==> config.mk <==
export PLATFORM = asap7
export DESIGN_NAME = pemstat_bank
export DESIGN_NICKNAME = d
export VERILOG_FILES = /design/src/rtl/pemstat_bank.sv
export SDC_FILE = /design/constraint.sdc
export NUM_CORES = 1
export LEC_CHECK = 0
export BUFFER_PORTS_ARGS = -buffer_cell BUFx2_ASAP7_75t_R
export CORE_UTILIZATION = 35
export CORNER = WC
export CTS_BUF_LIST = BUFx2_ASAP7_75t_R
export DETAILED_ROUTE_END_ITERATION = 12
export PLACE_DENSITY = 0.52
export SYNTH_ARGS = -nofsm -noshare
export SYNTH_HDL_FRONTEND = slang
export SYNTH_SLANG_ARGS = --single-unit
==> constraint.sdc <==
# times in ps, capacitances in fF
create_clock -name clk -period 530 [get_ports clk]
set_input_delay 79.5 -clock clk [delete_from_list [all_inputs] [get_ports clk]]
set_output_delay 79.5 -clock clk [all_outputs]
set_load 1 [all_outputs]
==> src/rtl/pemstat_bank.sv <==
// Bank of NCH independent event counters with sticky overflow flags and a
// single-port host interface (write, read, optional clear-on-read).
module pemstat_bank #(
  parameter int NCH  = 4,
  parameter int CW   = 12,
  parameter int INCW = 1,
  parameter int AW   = 5,
  parameter int SAT  = 0,
  parameter int COR  = 1
) (
  input  logic                clk,
  input  logic                rst_n,
  input  logic [NCH-1:0]      inc_vld,
  input  logic [NCH*INCW-1:0] inc_amt,
  input  logic                clr_all,
  input  logic                host_sel,
  input  logic                host_wr,
  input  logic [AW-1:0]       host_addr,
  input  logic [30:0]         host_wdata,
  output logic [30:0]         host_rdata,
  output logic                host_rvld,
  output logic [NCH-1:0]      ovf,
  input  logic [NCH-1:0]      ovf_clr
);

  logic          rd_req;
  logic          wr_req;
  logic [NCH*CW-1:0] cnt_flat;
  logic [CW-1:0] rd_val;
  logic          unused_wdata;

  assign rd_req       = host_sel & ~host_wr;
  assign wr_req       = host_sel & host_wr;
  assign unused_wdata = ^host_wdata;

  for (genvar i = 0; i < NCH; i++) begin : g_ch
    logic [INCW-1:0] amt;
    logic [CW:0]     sum;
    logic [CW-1:0]   cnt_q;
    logic [CW-1:0]   cnt_nxt;
    logic            ovf_q;
    logic            ovf_nxt;
    logic            carry;
    logic            addr_hit;

    assign amt      = inc_amt[i*INCW +: INCW];
    assign addr_hit = (host_addr == AW'(i));
    assign sum      = {1'b0, cnt_q} + (CW+1)'(amt);

    // Rules are evaluated in strict priority; only the increment path can carry.
    always_comb begin
      cnt_nxt = cnt_q;
      carry   = 1'b0;
      if (clr_all) begin
        cnt_nxt = '0;
      end else if (wr_req && addr_hit) begin
        cnt_nxt = host_wdata[CW-1:0];
      end else if ((COR != 0) && rd_req && addr_hit && inc_vld[i]) begin
        cnt_nxt = CW'(amt);
      end else if ((COR != 0) && rd_req && addr_hit) begin
        cnt_nxt = '0;
      end else if (inc_vld[i]) begin
        carry = sum[CW];
        if (sum[CW] && (SAT != 0)) begin
          cnt_nxt = '1;
        end else begin
          cnt_nxt = sum[CW-1:0];
        end
      end
    end

    always_comb begin
      ovf_nxt = ovf_q;
      if (clr_all || ovf_clr[i]) begin
        ovf_nxt = 1'b0;
      end else if (carry) begin
        ovf_nxt = 1'b1;
      end
    end

    always_ff @(posedge clk or negedge rst_n) begin
      if (!rst_n) begin
        cnt_q <= '0;
        ovf_q <= 1'b0;
      end else begin
        cnt_q <= cnt_nxt;
        ovf_q <= ovf_nxt;
      end
    end

    assign cnt_flat[i*CW +: CW] = cnt_q;
    assign ovf[i]               = ovf_q;
  end

  // Addresses with no matching channel fall through to zero.
  always_comb begin
    rd_val = '0;
    for (int i = 0; i < NCH; i++) begin
      if (host_addr == AW'(i)) begin
        rd_val = cnt_flat[i*CW +: CW];
      end
    end
  end

  always_ff @(posedge clk or negedge rst_n) begin
    if (!rst_n) begin
      host_rdata <= '0;
      host_rvld  <= 1'b0;
    end else begin
      host_rvld <= rd_req;
      if (rd_req) begin
        host_rdata <= 31'(rd_val);
      end
    end
  end

endmodule

==> results of run 1 <==
layout make-up:
| type | instances | area [µm²] | area share |
|---|---|---|---|
| Multi-Input combinational cell | 340 | 37.8 | 0.479 |
| Sequential cell | 65 | 24.6 | 0.313 |
| Timing Repair Buffer | 75 | 5.58 | 0.0708 |
| Tie cell | 84 | 3.67 | 0.0466 |
| Inverter | 70 | 3.09 | 0.0392 |
| Tap cell | 104 | 3.03 | 0.0385 |
| Clock buffer | 13 | 0.948 | 0.0120 |
| Clock inverter | 1 | 0.0583 | 0.000740 |
path summary, 6_finish.rpt:
kind / from / end / cells after the start
worst max register to register: g_ch[0].cnt_q[0]$_DFFE_PN0P_ / g_ch[0].ovf_q$_DFFE_PN0P_ / 4
worst min register to register: g_ch[2].ovf_q$_DFFE_PN0P_ / g_ch[2].ovf_q$_DFFE_PN0P_ / 1
max in group asynchronous: rst_n / g_ch[2].cnt_q[8]$_DFFE_PN0P_ / 2
worst min-delay path: rst_n / g_ch[3].cnt_q[3]$_DFFE_PN0P_ / 1
worst max-delay path: g_ch[0].cnt_q[0]$_DFFE_PN0P_ / g_ch[0].ovf_q$_DFFE_PN0P_ / 4
min in group clk: host_wdata[5] / g_ch[1].cnt_q[5]$_DFFE_PN0P_ / 2
synthesized netlist by cell type (all sizes together):
| library cell | number |
|---|---|
| OR5 | 13 |
| AND5 | 4 |
| NOR2 | 11 |
| OA222 | 12 |
| OA21 | 17 |
| NOR3 | 2 |
| OAI21 | 7 |
| TIEHI | 1 |
| OA31 | 2 |
| AO21 | 20 |
| DFFASRHQN | 65 |
| OA211 | 8 |
| XOR2 | 7 |
| AOI22 | 1 |
| AOI211 | 3 |
| OA22 | 13 |
| TIELO | 1 |
| AOI221 | 4 |
| AND4 | 11 |
| NAND2 | 18 |
| NAND3 | 1 |
| OR4 | 23 |
| BUF | 65 |
| INV | 70 |
| AND2 | 30 |
| AO22 | 7 |
| AO32 | 18 |
| XNOR2 | 11 |
| AO31 | 1 |
| AO221 | 7 |
| OR3 | 22 |
| AND3 | 34 |
| OR2 | 15 |
| AOI21 | 18 |
through the flow:
| step | utilization | power, mW |
|---|---|---|
| after floorplan | - | 0.106 |
| after global placement | 0.390 | 0.119 |
| after global routing | 0.397 | 0.183 |
| after detailed placement | 0.390 | 0.120 |
| after CTS | 0.396 | 0.177 |
| final | 0.397 | 0.176 |
worst reg2reg max path: stages (launching register included):
cell	delay [ps]
DFFASRHQNx1_ASAP7_75t_R	133
OR5x1_ASAP7_75t_R	121
OR3x1_ASAP7_75t_R	74
OR4x1_ASAP7_75t_R	69
AOI211x1_ASAP7_75t_R	24
metal layers:
layer,share of wire,global-route usage,vias to the layer above,wire (µm)
M1,-,-,2057,-
M7,0,0,-,0
M3,0.48,0.173,386,912
M4,0.083,0.0193,56,159
M2,0.40,0.207,3214,766
M6,0,0,0,0
M5,0.039,0.0304,0,74
cells by family after synthesis:
family | share of synthesized area
AOI/OAI and AO/OA | 0.249
xor gates and xnor gates | 0.0410
buffers and inverters | 0.112
DFF | 0.350
other | 0.00124
and+or+nand+nor | 0.247
flip-flops by register name (all words and copies together) (netlist names):
register    cells
g_ch.cnt_q     48
g_ch.ovf_q      4
host_rdata     12
host_rvld       1
power groups by stage:
stage          Combinational (mW)  Sequential, mW  Clock [mW]
4_1_cts                    0.0412          0.0766      0.0588
5_1_grt                    0.0442          0.0768      0.0624
3_5_place_dp               0.0409          0.0788           0
2_1_floorplan              0.0284          0.0781           0
6_report                   0.0416          0.0765      0.0579
3_3_place_gp               0.0406          0.0788           0
==> impl_metrics.tcl, run 1 <==
set metrics [dict create \
    worstSetupEndpointType "flop" \
    fin_nets 698 \
    n_fill_cell 1029 \
    ctsLongestPathBuffers 2 \
    dpl_worst_slack_ps 52.5 \
    timing.fmax_mhz 2190 \
    routed_via_density 7.60 \
    critPathKind "reg -> reg" \
    sequentialPowerShare 0.435 \
    antenna_cells_inserted 0 \
    dp.cells 732 \
    global_routing_usage_summed_across_all_routing_layers 0.0878 \
    cp_data_arrival_time_ps 518 \
    cts_hold_buf 3 \
    grt_pass1_vias 5078 \
    leading_cell_types_in_the_layout_fill_and_taps_excluded "BUFx2_ASAP7_75t_R (84), INVx1_ASAP7_75t_R (69), DFFASRHQNx1_ASAP7_75t_R (65), TIEHIx1_ASAP7_75t_R (65), AND3x1_ASAP7_75t_R (34)" \
    clk_pin_slew_ps 50 \
    worst_skew_pair.late_latency_ps 98 \
    tns_ps 0 \
    drt_first_pass_iters 4 \
    final_common_cell "BUFx2_ASAP7_75t_R" \
    hold_violations 0 \
    final_min_period_over_clock_period 0.860 \
    intPower_mw 0.108 \
    die_h_um 16.2 \
    kind_of_cell_with_the_highest_combined_delay_on_the_critical_path "simple AND/OR/NAND/NOR gates" \
    combinationalPowerShare 0.236 \
    timing.critical_path.slowest_stage_cell "DFFASRHQNx1_ASAP7_75t_R" \
    critical_path.n_buffers_inverters 0 \
    cts.sink_count 65 \
    postSynthRegisterBits 65 \
    clockRootBuffer "BUFx2_ASAP7_75t_R" \
    syn-instance-count 542 \
    timing.hold.worst.class "in -> async" \
    num_vias 5713 \
    final-instance-count-excl-fill 752 \
    cpPeakStageDelay_ps 133 \
    detailed_place_hpwl_um 1420 \
    tritoncts "built" \
    finalClockSkew_ps 9.48 \
    post_synth.cell_area_avg_um2 0.130 \
    post-synth-top-area-cell "DFFASRHQNx1_ASAP7_75t_R" \
    required_time_of_the_critical_path_ps 592 \
    core_area_um2 199 \
    timing.final.max_slew_violations 0 \
    finalHoldWorstSlack_ps 14.5 \
    globalRouteOverflowTotal 0 \
    final_critical_path_setup_slack_ps 74.4 \
    yosys.cell_types.count 39 \
    starting_density_of_the_core 0.354 \
    rows 52 \
    detail_route.iter0.violations 179 \
    numPortBuffers 50 \
    number_of_violations_of_the_max_capacitance_limit 0 \
    cts_setup_buffers 0 \
    p_sw_mw 0.0669 \
    r2r_setup_slack_ps 74 \
    timing.max_slew.rel_slack 0.276 \
    ordered_cell_list_for_the_critical_path "OR5x1, OR3x1, OR4x1, AOI211x1" \
    htree_levels 3 \
    vdd_drop_max_mv 0.697 \
    wire_length_of_the_first_global_routing_pass_um 2860 \
    postRouteAntennaNets 0 \
    final.min_clock_period_ps 456 \
    post_synth_instance_area_um2 70.4 \
    place_congestion 0.579 \
    startpoint_type "flop" \
    io-pin-count 89 \
    p_sw_frac 0.380 \
    drc 0 \
    routed_wl_um 1910 \
    final_design_area_no_fill_um2 78.8 \
    power_per_cell_area_mw_per_mm2 2230 \
    area_post_placement_um2 77.4 \
    power_frac_clock 0.329 \
    rsz0062_at_grt "false" \
    ctsResizeCount 0 \
    synth.yosys.seq_area_share 0.350 \
    yosys_warnings 1 \
    die_area_um2 262 \
    yosys.area.top_type_share 0.350 \
    setup_viol_count_final 0 \
    worst_slew_pin_slew_ps 232 \
    run_status "finished clean" \
    area_growth_pct 12.0 \
    grt_start_max_net_pins 47 \
    leakage_nw 797 \
    routed_wire_length_per_instance_um 2.55 \
    cts_made_buffers 9 \
    final_layout_size_suffix_gt1_frac 0.326 \
    netlist_top_cells_area "DFFASRHQNx1_ASAP7_75t_R (35%), BUFx2_ASAP7_75t_R (6.4%), INVx1_ASAP7_75t_R (4.3%)" \
    die_width_um 16.2 \
    crit_fanout 9 \
]
Note: power is estimated with default switching activity, not from simulation.
==> inputs of run 2 (changes only) <==
--- a/config.mk
+++ b/config.mk
@@ -8,9 +8,9 @@
 export BUFFER_PORTS_ARGS = -buffer_cell BUFx2_ASAP7_75t_R
 export CORE_UTILIZATION = 35
 export CORNER = WC
-export CTS_BUF_LIST = BUFx2_ASAP7_75t_R
+export CTS_BUF_LIST = BUFx8_ASAP7_75t_R
 export DETAILED_ROUTE_END_ITERATION = 12
-export PLACE_DENSITY = 0.52
+export PLACE_DENSITY_LB_ADDON = 0.1
 export SYNTH_ARGS = -nofsm -noshare
 export SYNTH_HDL_FRONTEND = slang
 export SYNTH_SLANG_ARGS = --single-unit
==> run 2 against run 1 <==
Flip-flop and latch count stayed put; clock skew is 5.1 ps lower; maximum frequency is 1.1% higher; largest cell class unchanged; combinational power hardly changed; critical path depth is 1 higher; global-route usage is 0.20 points higher; sequential share of layout area is 0.45 points lower; cell area is 1.5% higher.
==> impl_metrics.tcl, run 2 (synthesis gave the netlist of run 1 again) <==
set metrics [dict create \
    run_status "finished clean" \
    cts.sink_count 65 \
    largest-register "g_ch.cnt_q" \
    drc 0 \
    detailed_place_hpwl_um 1450 \
    p_sw_mw 0.0722 \
    wire_length_of_the_first_global_routing_pass_um 2890 \
    cts_made_buffers 9 \
    required_time_of_the_critical_path_ps 574 \
    cp_data_arrival_time_ps 494 \
    final_min_period_over_clock_period 0.850 \
    timing.fmax_mhz 2220 \
    cpPeakStageDelay_ps 118 \
    drt_first_pass_iters 4 \
    die_width_um 16.2 \
    combinationalPowerShare 0.182 \
    p_sw_frac 0.316 \
    num_vias 5632 \
    rsz0062_at_grt "false" \
    timing.critical_path.slowest_stage_cell "DFFASRHQNx1_ASAP7_75t_R" \
    startpoint_type "flop" \
    area_growth_pct 13.6 \
    timing.final.max_slew_violations 0 \
    io-pin-count 89 \
    globalRouteOverflowTotal 0 \
    critPathKind "reg -> reg" \
    cts_hold_buf 0 \
    fin_nets 694 \
    dp.cells 734 \
    htree_levels 3 \
    intPower_mw 0.155 \
    tritoncts "built" \
    grt_start_max_net_pins 37 \
    routed_wl_um 1950 \
    rows 52 \
    global_routing_usage_summed_across_all_routing_layers 0.0898 \
    sequentialPowerShare 0.338 \
    setup_viol_count_final 0 \
    starting_density_of_the_core 0.354 \
    area_post_placement_um2 77.6 \
    final_critical_path_setup_slack_ps 79.5 \
    routed_wire_length_per_instance_um 2.61 \
    detail_route.iter0.violations 122 \
    power.total_mw 0.228 \
    ctsResizeCount 0 \
    finalClockSkew_ps 4.39 \
    clk_pin_slew_ps 23 \
    cts_setup_buffers 0 \
    crit_fanout 5 \
    final_layout_size_suffix_gt1_frac 0.322 \
    leading_cell_types_in_the_layout_fill_and_taps_excluded "INVx1_ASAP7_75t_R (69), BUFx2_ASAP7_75t_R (66), DFFASRHQNx1_ASAP7_75t_R (65), TIEHIx1_ASAP7_75t_R (65), AND3x1_ASAP7_75t_R (34)" \
    timing.hold.worst.class "in -> reg" \
    tns_ps 0 \
    die_h_um 16.2 \
    dpl_worst_slack_ps 53.0 \
    ctsLongestPathBuffers 2 \
    final-instance-count-excl-fill 749 \
    antenna_cells_inserted 0 \
    die_area_um2 262 \
    place_congestion 0.605 \
    clockRootBuffer "BUFx8_ASAP7_75t_R" \
    core_area_um2 199 \
    timing.max_slew.rel_slack 0.292 \
    numPortBuffers 50 \
    worst_skew_pair.late_latency_ps 77 \
    final_common_cell "INVx1_ASAP7_75t_R" \
    power_frac_clock 0.480 \
    worstSetupEndpointType "flop" \
    reg_top3 "g_ch.cnt_q x48, host_rdata x12, g_ch.ovf_q x4" \
    worst_hold_path.num_cells 2 \
    worst_slew_pin_slew_ps 227 \
    power_per_cell_area_mw_per_mm2 2850 \
    final.min_clock_period_ps 450 \
    vdd_drop_max_mv 1.32 \
    final_design_area_no_fill_um2 80.0 \
    leakage_nw 828 \
    worstRegToRegCells 5 \
    routed_via_density 7.52 \
    hold_violations 0 \
    ordered_cell_list_for_the_critical_path "OR4x1, OR3x1, OR4x1, OR3x1, AOI211x1" \
    number_of_violations_of_the_max_capacitance_limit 0 \
    grt_pass1_vias 5118 \
    postRouteAntennaNets 0 \
    largest_register_ffs 48 \
]
==> run 2: cell types whose count changed in the layout (fill, tap and decap cells not counted), sizes merged <==
| cell | delta |
|---|---|
| BUF | -4 |
| INV | +1 |
==> run 2: cell type report <==
cell class	count	area, µm²
clock inverter	2	0.131
timing repair buffer	71	5.34
tie	84	3.67
sequential	65	24.6
tap	104	3.03
fill	1059	119
inverter	70	3.09
multi-input combinational	340	37.8
clock buffer	13	2.27
==> run 2: path summary, 6_finish.rpt <==
kind | start | end | slack, ps
worst max register to register | g_ch[1].cnt_q[1]$_DFFE_PN0P_ | g_ch[1].ovf_q$_DFFE_PN0P_ | 80
min in group asynchronous | rst_n | g_ch[2].ovf_q$_DFFE_PN0P_ | 26
worst max-delay path | g_ch[1].cnt_q[1]$_DFFE_PN0P_ | g_ch[1].ovf_q$_DFFE_PN0P_ | 80
worst min register to register | g_ch[0].ovf_q$_DFFE_PN0P_ | g_ch[0].ovf_q$_DFFE_PN0P_ | 90
worst min-delay path | ovf_clr[2] | g_ch[2].ovf_q$_DFFE_PN0P_ | 12
max in group asynchronous | rst_n | g_ch[3].cnt_q[1]$_DFFE_PN0P_ | 379
==> run 2: worst max-delay path, delay by kind of cell, from the launching register on <==
kind,cells,cell delay [ps]
flops,1,118
compound gates,1,24
simple gates,4,274
==> run 2: routing by layer <==
| metal | track usage | up-vias | wire [µm] |
|---|---|---|---|
| M7 | 0 | - | 0 |
| M6 | 0 | 0 | 0 |
| M5 | 0.0271 | 0 | 70 |
| M4 | 0.0233 | 50 | 171 |
| M3 | 0.176 | 331 | 935 |
| M2 | 0.213 | 3201 | 776 |
| M1 | - | 2050 | - |
==> run 2: per-stage QoR <==
step	utilization	hold WS, ps
finish	0.403	11.8
global route	0.403	7.87
CTS	0.403	10.5
detailed placement	0.390	90.8
global placement	0.390	91.2
floorplan	-	51.3
==> run 2: power groups by stage <==
stage / combinational [mW] / sequential (mW) / clock (mW)
6_report: 0.0416 / 0.0770 / 0.109
5_1_grt: 0.0441 / 0.0773 / 0.114
4_1_cts: 0.0415 / 0.0770 / 0.111
3_5_place_dp: 0.0414 / 0.0786 / 0
3_3_place_gp: 0.0412 / 0.0786 / 0
2_1_floorplan: 0.0284 / 0.0781 / 0
==> inputs of run 3 (changes only) <==
==> constraint.sdc (replaced) <==
# times in ps, capacitances in fF
create_clock -name clk -period 430 [get_ports clk]
set_input_delay 64.5 -clock clk [delete_from_list [all_inputs] [get_ports clk]]
set_output_delay 64.5 -clock clk [all_outputs]
set_load 1 [all_outputs]
==> run 3 against run 2 <==
Wire length up 1.6%; core utilization rose by 2.0 points; flip-flop and latch count unchanged; global-route usage is 0.19 points higher; worst setup slack worse by 76 ps; maximum frequency is 5.7% higher; largest power group unchanged.
==> impl_metrics.tcl, run 3 (synthesis gave the netlist of run 1 again) <==
set metrics [dict create \
    routedLengthm2_um 810 \
    drc 0 \
    number_of_violations_of_the_max_capacitance_limit 0 \
    globalRouteOverflowTotal 0 \
    routed_wire_length_per_instance_um 2.46 \
    critPathKind "reg -> reg" \
    final_common_cell "BUFx2_ASAP7_75t_R" \
    antenna_cells_inserted 0 \
    starting_density_of_the_core 0.354 \
    detailed_place_hpwl_um 1550 \
    worst_slew_pin_slew_ps 166 \
    wire_length_of_the_first_global_routing_pass_um 2970 \
    htree_levels 3 \
    detail_route.iter0.violations 123 \
    timing.final.max_slew_violations 0 \
    final_critical_path_setup_slack_ps 3.90 \
    core_area_um2 199 \
    cts.sink_count 65 \
    grt_start_max_net_pins 36 \
    timing.max_slew.rel_slack 0.481 \
    vdd_drop_max_mv 1.05 \
    wl_m3_um 945 \
    clk_pin_slew_ps 22 \
    area_post_placement_um2 81.7 \
    final_design_area_no_fill_um2 83.9 \
    die_h_um 16.2 \
    final-instance-count-excl-fill 807 \
    startpoint_type "flop" \
    final.min_clock_period_ps 426 \
    worstSetupEndpointType "flop" \
    required_time_of_the_critical_path_ps 473 \
    leading_cell_types_in_the_layout_fill_and_taps_excluded "BUFx2_ASAP7_75t_R (122), INVx1_ASAP7_75t_R (71), DFFASRHQNx1_ASAP7_75t_R (65), TIEHIx1_ASAP7_75t_R (65), AND3x1_ASAP7_75t_R (34)" \
    clockRootBuffer "BUFx8_ASAP7_75t_R" \
    place_congestion 0.584 \
    final_min_period_over_clock_period 0.991 \
    top_layer "M5" \
    area_growth_pct 19.2 \
    n_fill_cell 1043 \
    global_routing_usage_summed_across_all_routing_layers 0.0917 \
    run_status "finished clean" \
    timing.fmax_mhz 2350 \
    hold_violations 0 \
    leakage_nw 907 \
    reg2reg_to "g_ch[2].ovf_q$_DFFE_PN0P_" \
    cts_made_buffers 9 \
    crit_fanout 5 \
    die_area_um2 262 \
    rows 52 \
    dp.cells 790 \
    numPortBuffers 50 \
    num_vias 5889 \
    postRouteAntennaNets 0 \
    worst_skew_pair.late_latency_ps 76 \
    drt_first_pass_iters 6 \
    io-pin-count 89 \
    largest-register "g_ch.cnt_q" \
    setup_viol_count_final 0 \
    r2r_setup_slack_ps 4 \
    tritoncts "built" \
    power_per_cell_area_mw_per_mm2 3110 \
    die_width_um 16.2 \
    routed_via_density 7.30 \
    finalClockSkew_ps 3.98 \
    rsz0062_at_grt "true" \
    timing.hold.worst.class "in -> async" \
    tns_ps 0 \
    ctsLongestPathBuffers 2 \
    final_layout_size_suffix_gt1_frac 0.376 \
    fin_nets 754 \
    grt_pass1_vias 5306 \
    worstRegToRegCells 4 \
    cp_data_arrival_time_ps 469 \
    dpl_worst_slack_ps 1.96 \
    critical_path.reg2reg.startpoint "g_ch[2].cnt_q[3]$_DFFE_PN0P_" \
    reg_top3 "g_ch.cnt_q x48, host_rdata x12, g_ch.ovf_q x4" \
    routed_wl_um 1990 \
    wl_m4_um 164 \
    largest_register_ffs 48 \
]
-- run 3: changes by cell type in the layout (fill, tap and decap cells not counted), sizes merged --
cell and change:
BUF +57, INV +1
-- run 3: worst max-delay path: stages, from the launching register on --
cell and delay [ps]:
DFFASRHQNx1_ASAP7_75t_R 109, OR5x1_ASAP7_75t_R 104, OR5x1_ASAP7_75t_R 88, OR5x1_ASAP7_75t_R 68, AOI211x1_ASAP7_75t_R 23
-- run 3: final cells by class --
type | instances | area [µm²] | area share
clock buffer | 10 | 1.75 | 0.0208
clock inverter | 3 | 0.146 | 0.00174
inverter | 70 | 3.09 | 0.0368
multi-input combinational | 340 | 37.8 | 0.450
sequential | 65 | 24.6 | 0.294
tap | 104 | 3.03 | 0.0361
tie | 84 | 3.67 | 0.0438
timing repair buffer | 131 | 9.80 | 0.117
-- run 3: through the flow --
stage / util / total power, mW / hold slack (ps)
CTS: 0.422 / 0.263 / 10.4
finish: 0.422 / 0.261 / 10.1
detailed placement: 0.411 / 0.150 / 79.6
global route: 0.422 / 0.272 / 11.9
global placement: 0.411 / 0.150 / 79.7
floorplan: - / 0.131 / 36.3
-- run 3: metal layers --
metal / up-vias / track usage
M6: 0 / 0
M3: 349 / 0.179
M1: 2168 / -
M4: 53 / 0.0202
M2: 3319 / 0.221
M5: 0 / 0.0279
M7: - / 0
-- run 3: worst max-delay path by stage --
stage / start / end / cells past startpoint
after detailed placement: g_ch[2].cnt_q[3]$_DFFE_PN0P_ / g_ch[2].ovf_q$_DFFE_PN0P_ / 4
after floorplan: g_ch[3].cnt_q[3]$_DFFE_PN0P_ / g_ch[3].cnt_q[7]$_DFFE_PN0P_ / 7
after CTS: g_ch[2].cnt_q[3]$_DFFE_PN0P_ / g_ch[2].ovf_q$_DFFE_PN0P_ / 4
final: g_ch[2].cnt_q[3]$_DFFE_PN0P_ / g_ch[2].ovf_q$_DFFE_PN0P_ / 4
after global routing: g_ch[2].cnt_q[3]$_DFFE_PN0P_ / g_ch[2].ovf_q$_DFFE_PN0P_ / 4
after global placement: g_ch[2].cnt_q[3]$_DFFE_PN0P_ / g_ch[2].ovf_q$_DFFE_PN0P_ / 4
-- run 3: what timing repair did --
action,4_1_cts,5_1_grt
endpoints found under the hold margin,3,0
setup buffers,0,1
hold buffers,3,0
gates resized for setup,0,1
setup endpoints to repair,0,3
-- run 3: where the power goes --
group	internal (mW)	leakage, nW	switching, mW
Combinational	0.0213	747	0.0329
Clock	0.0626	34.4	0.0495
Sequential	0.0911	126	0.00289
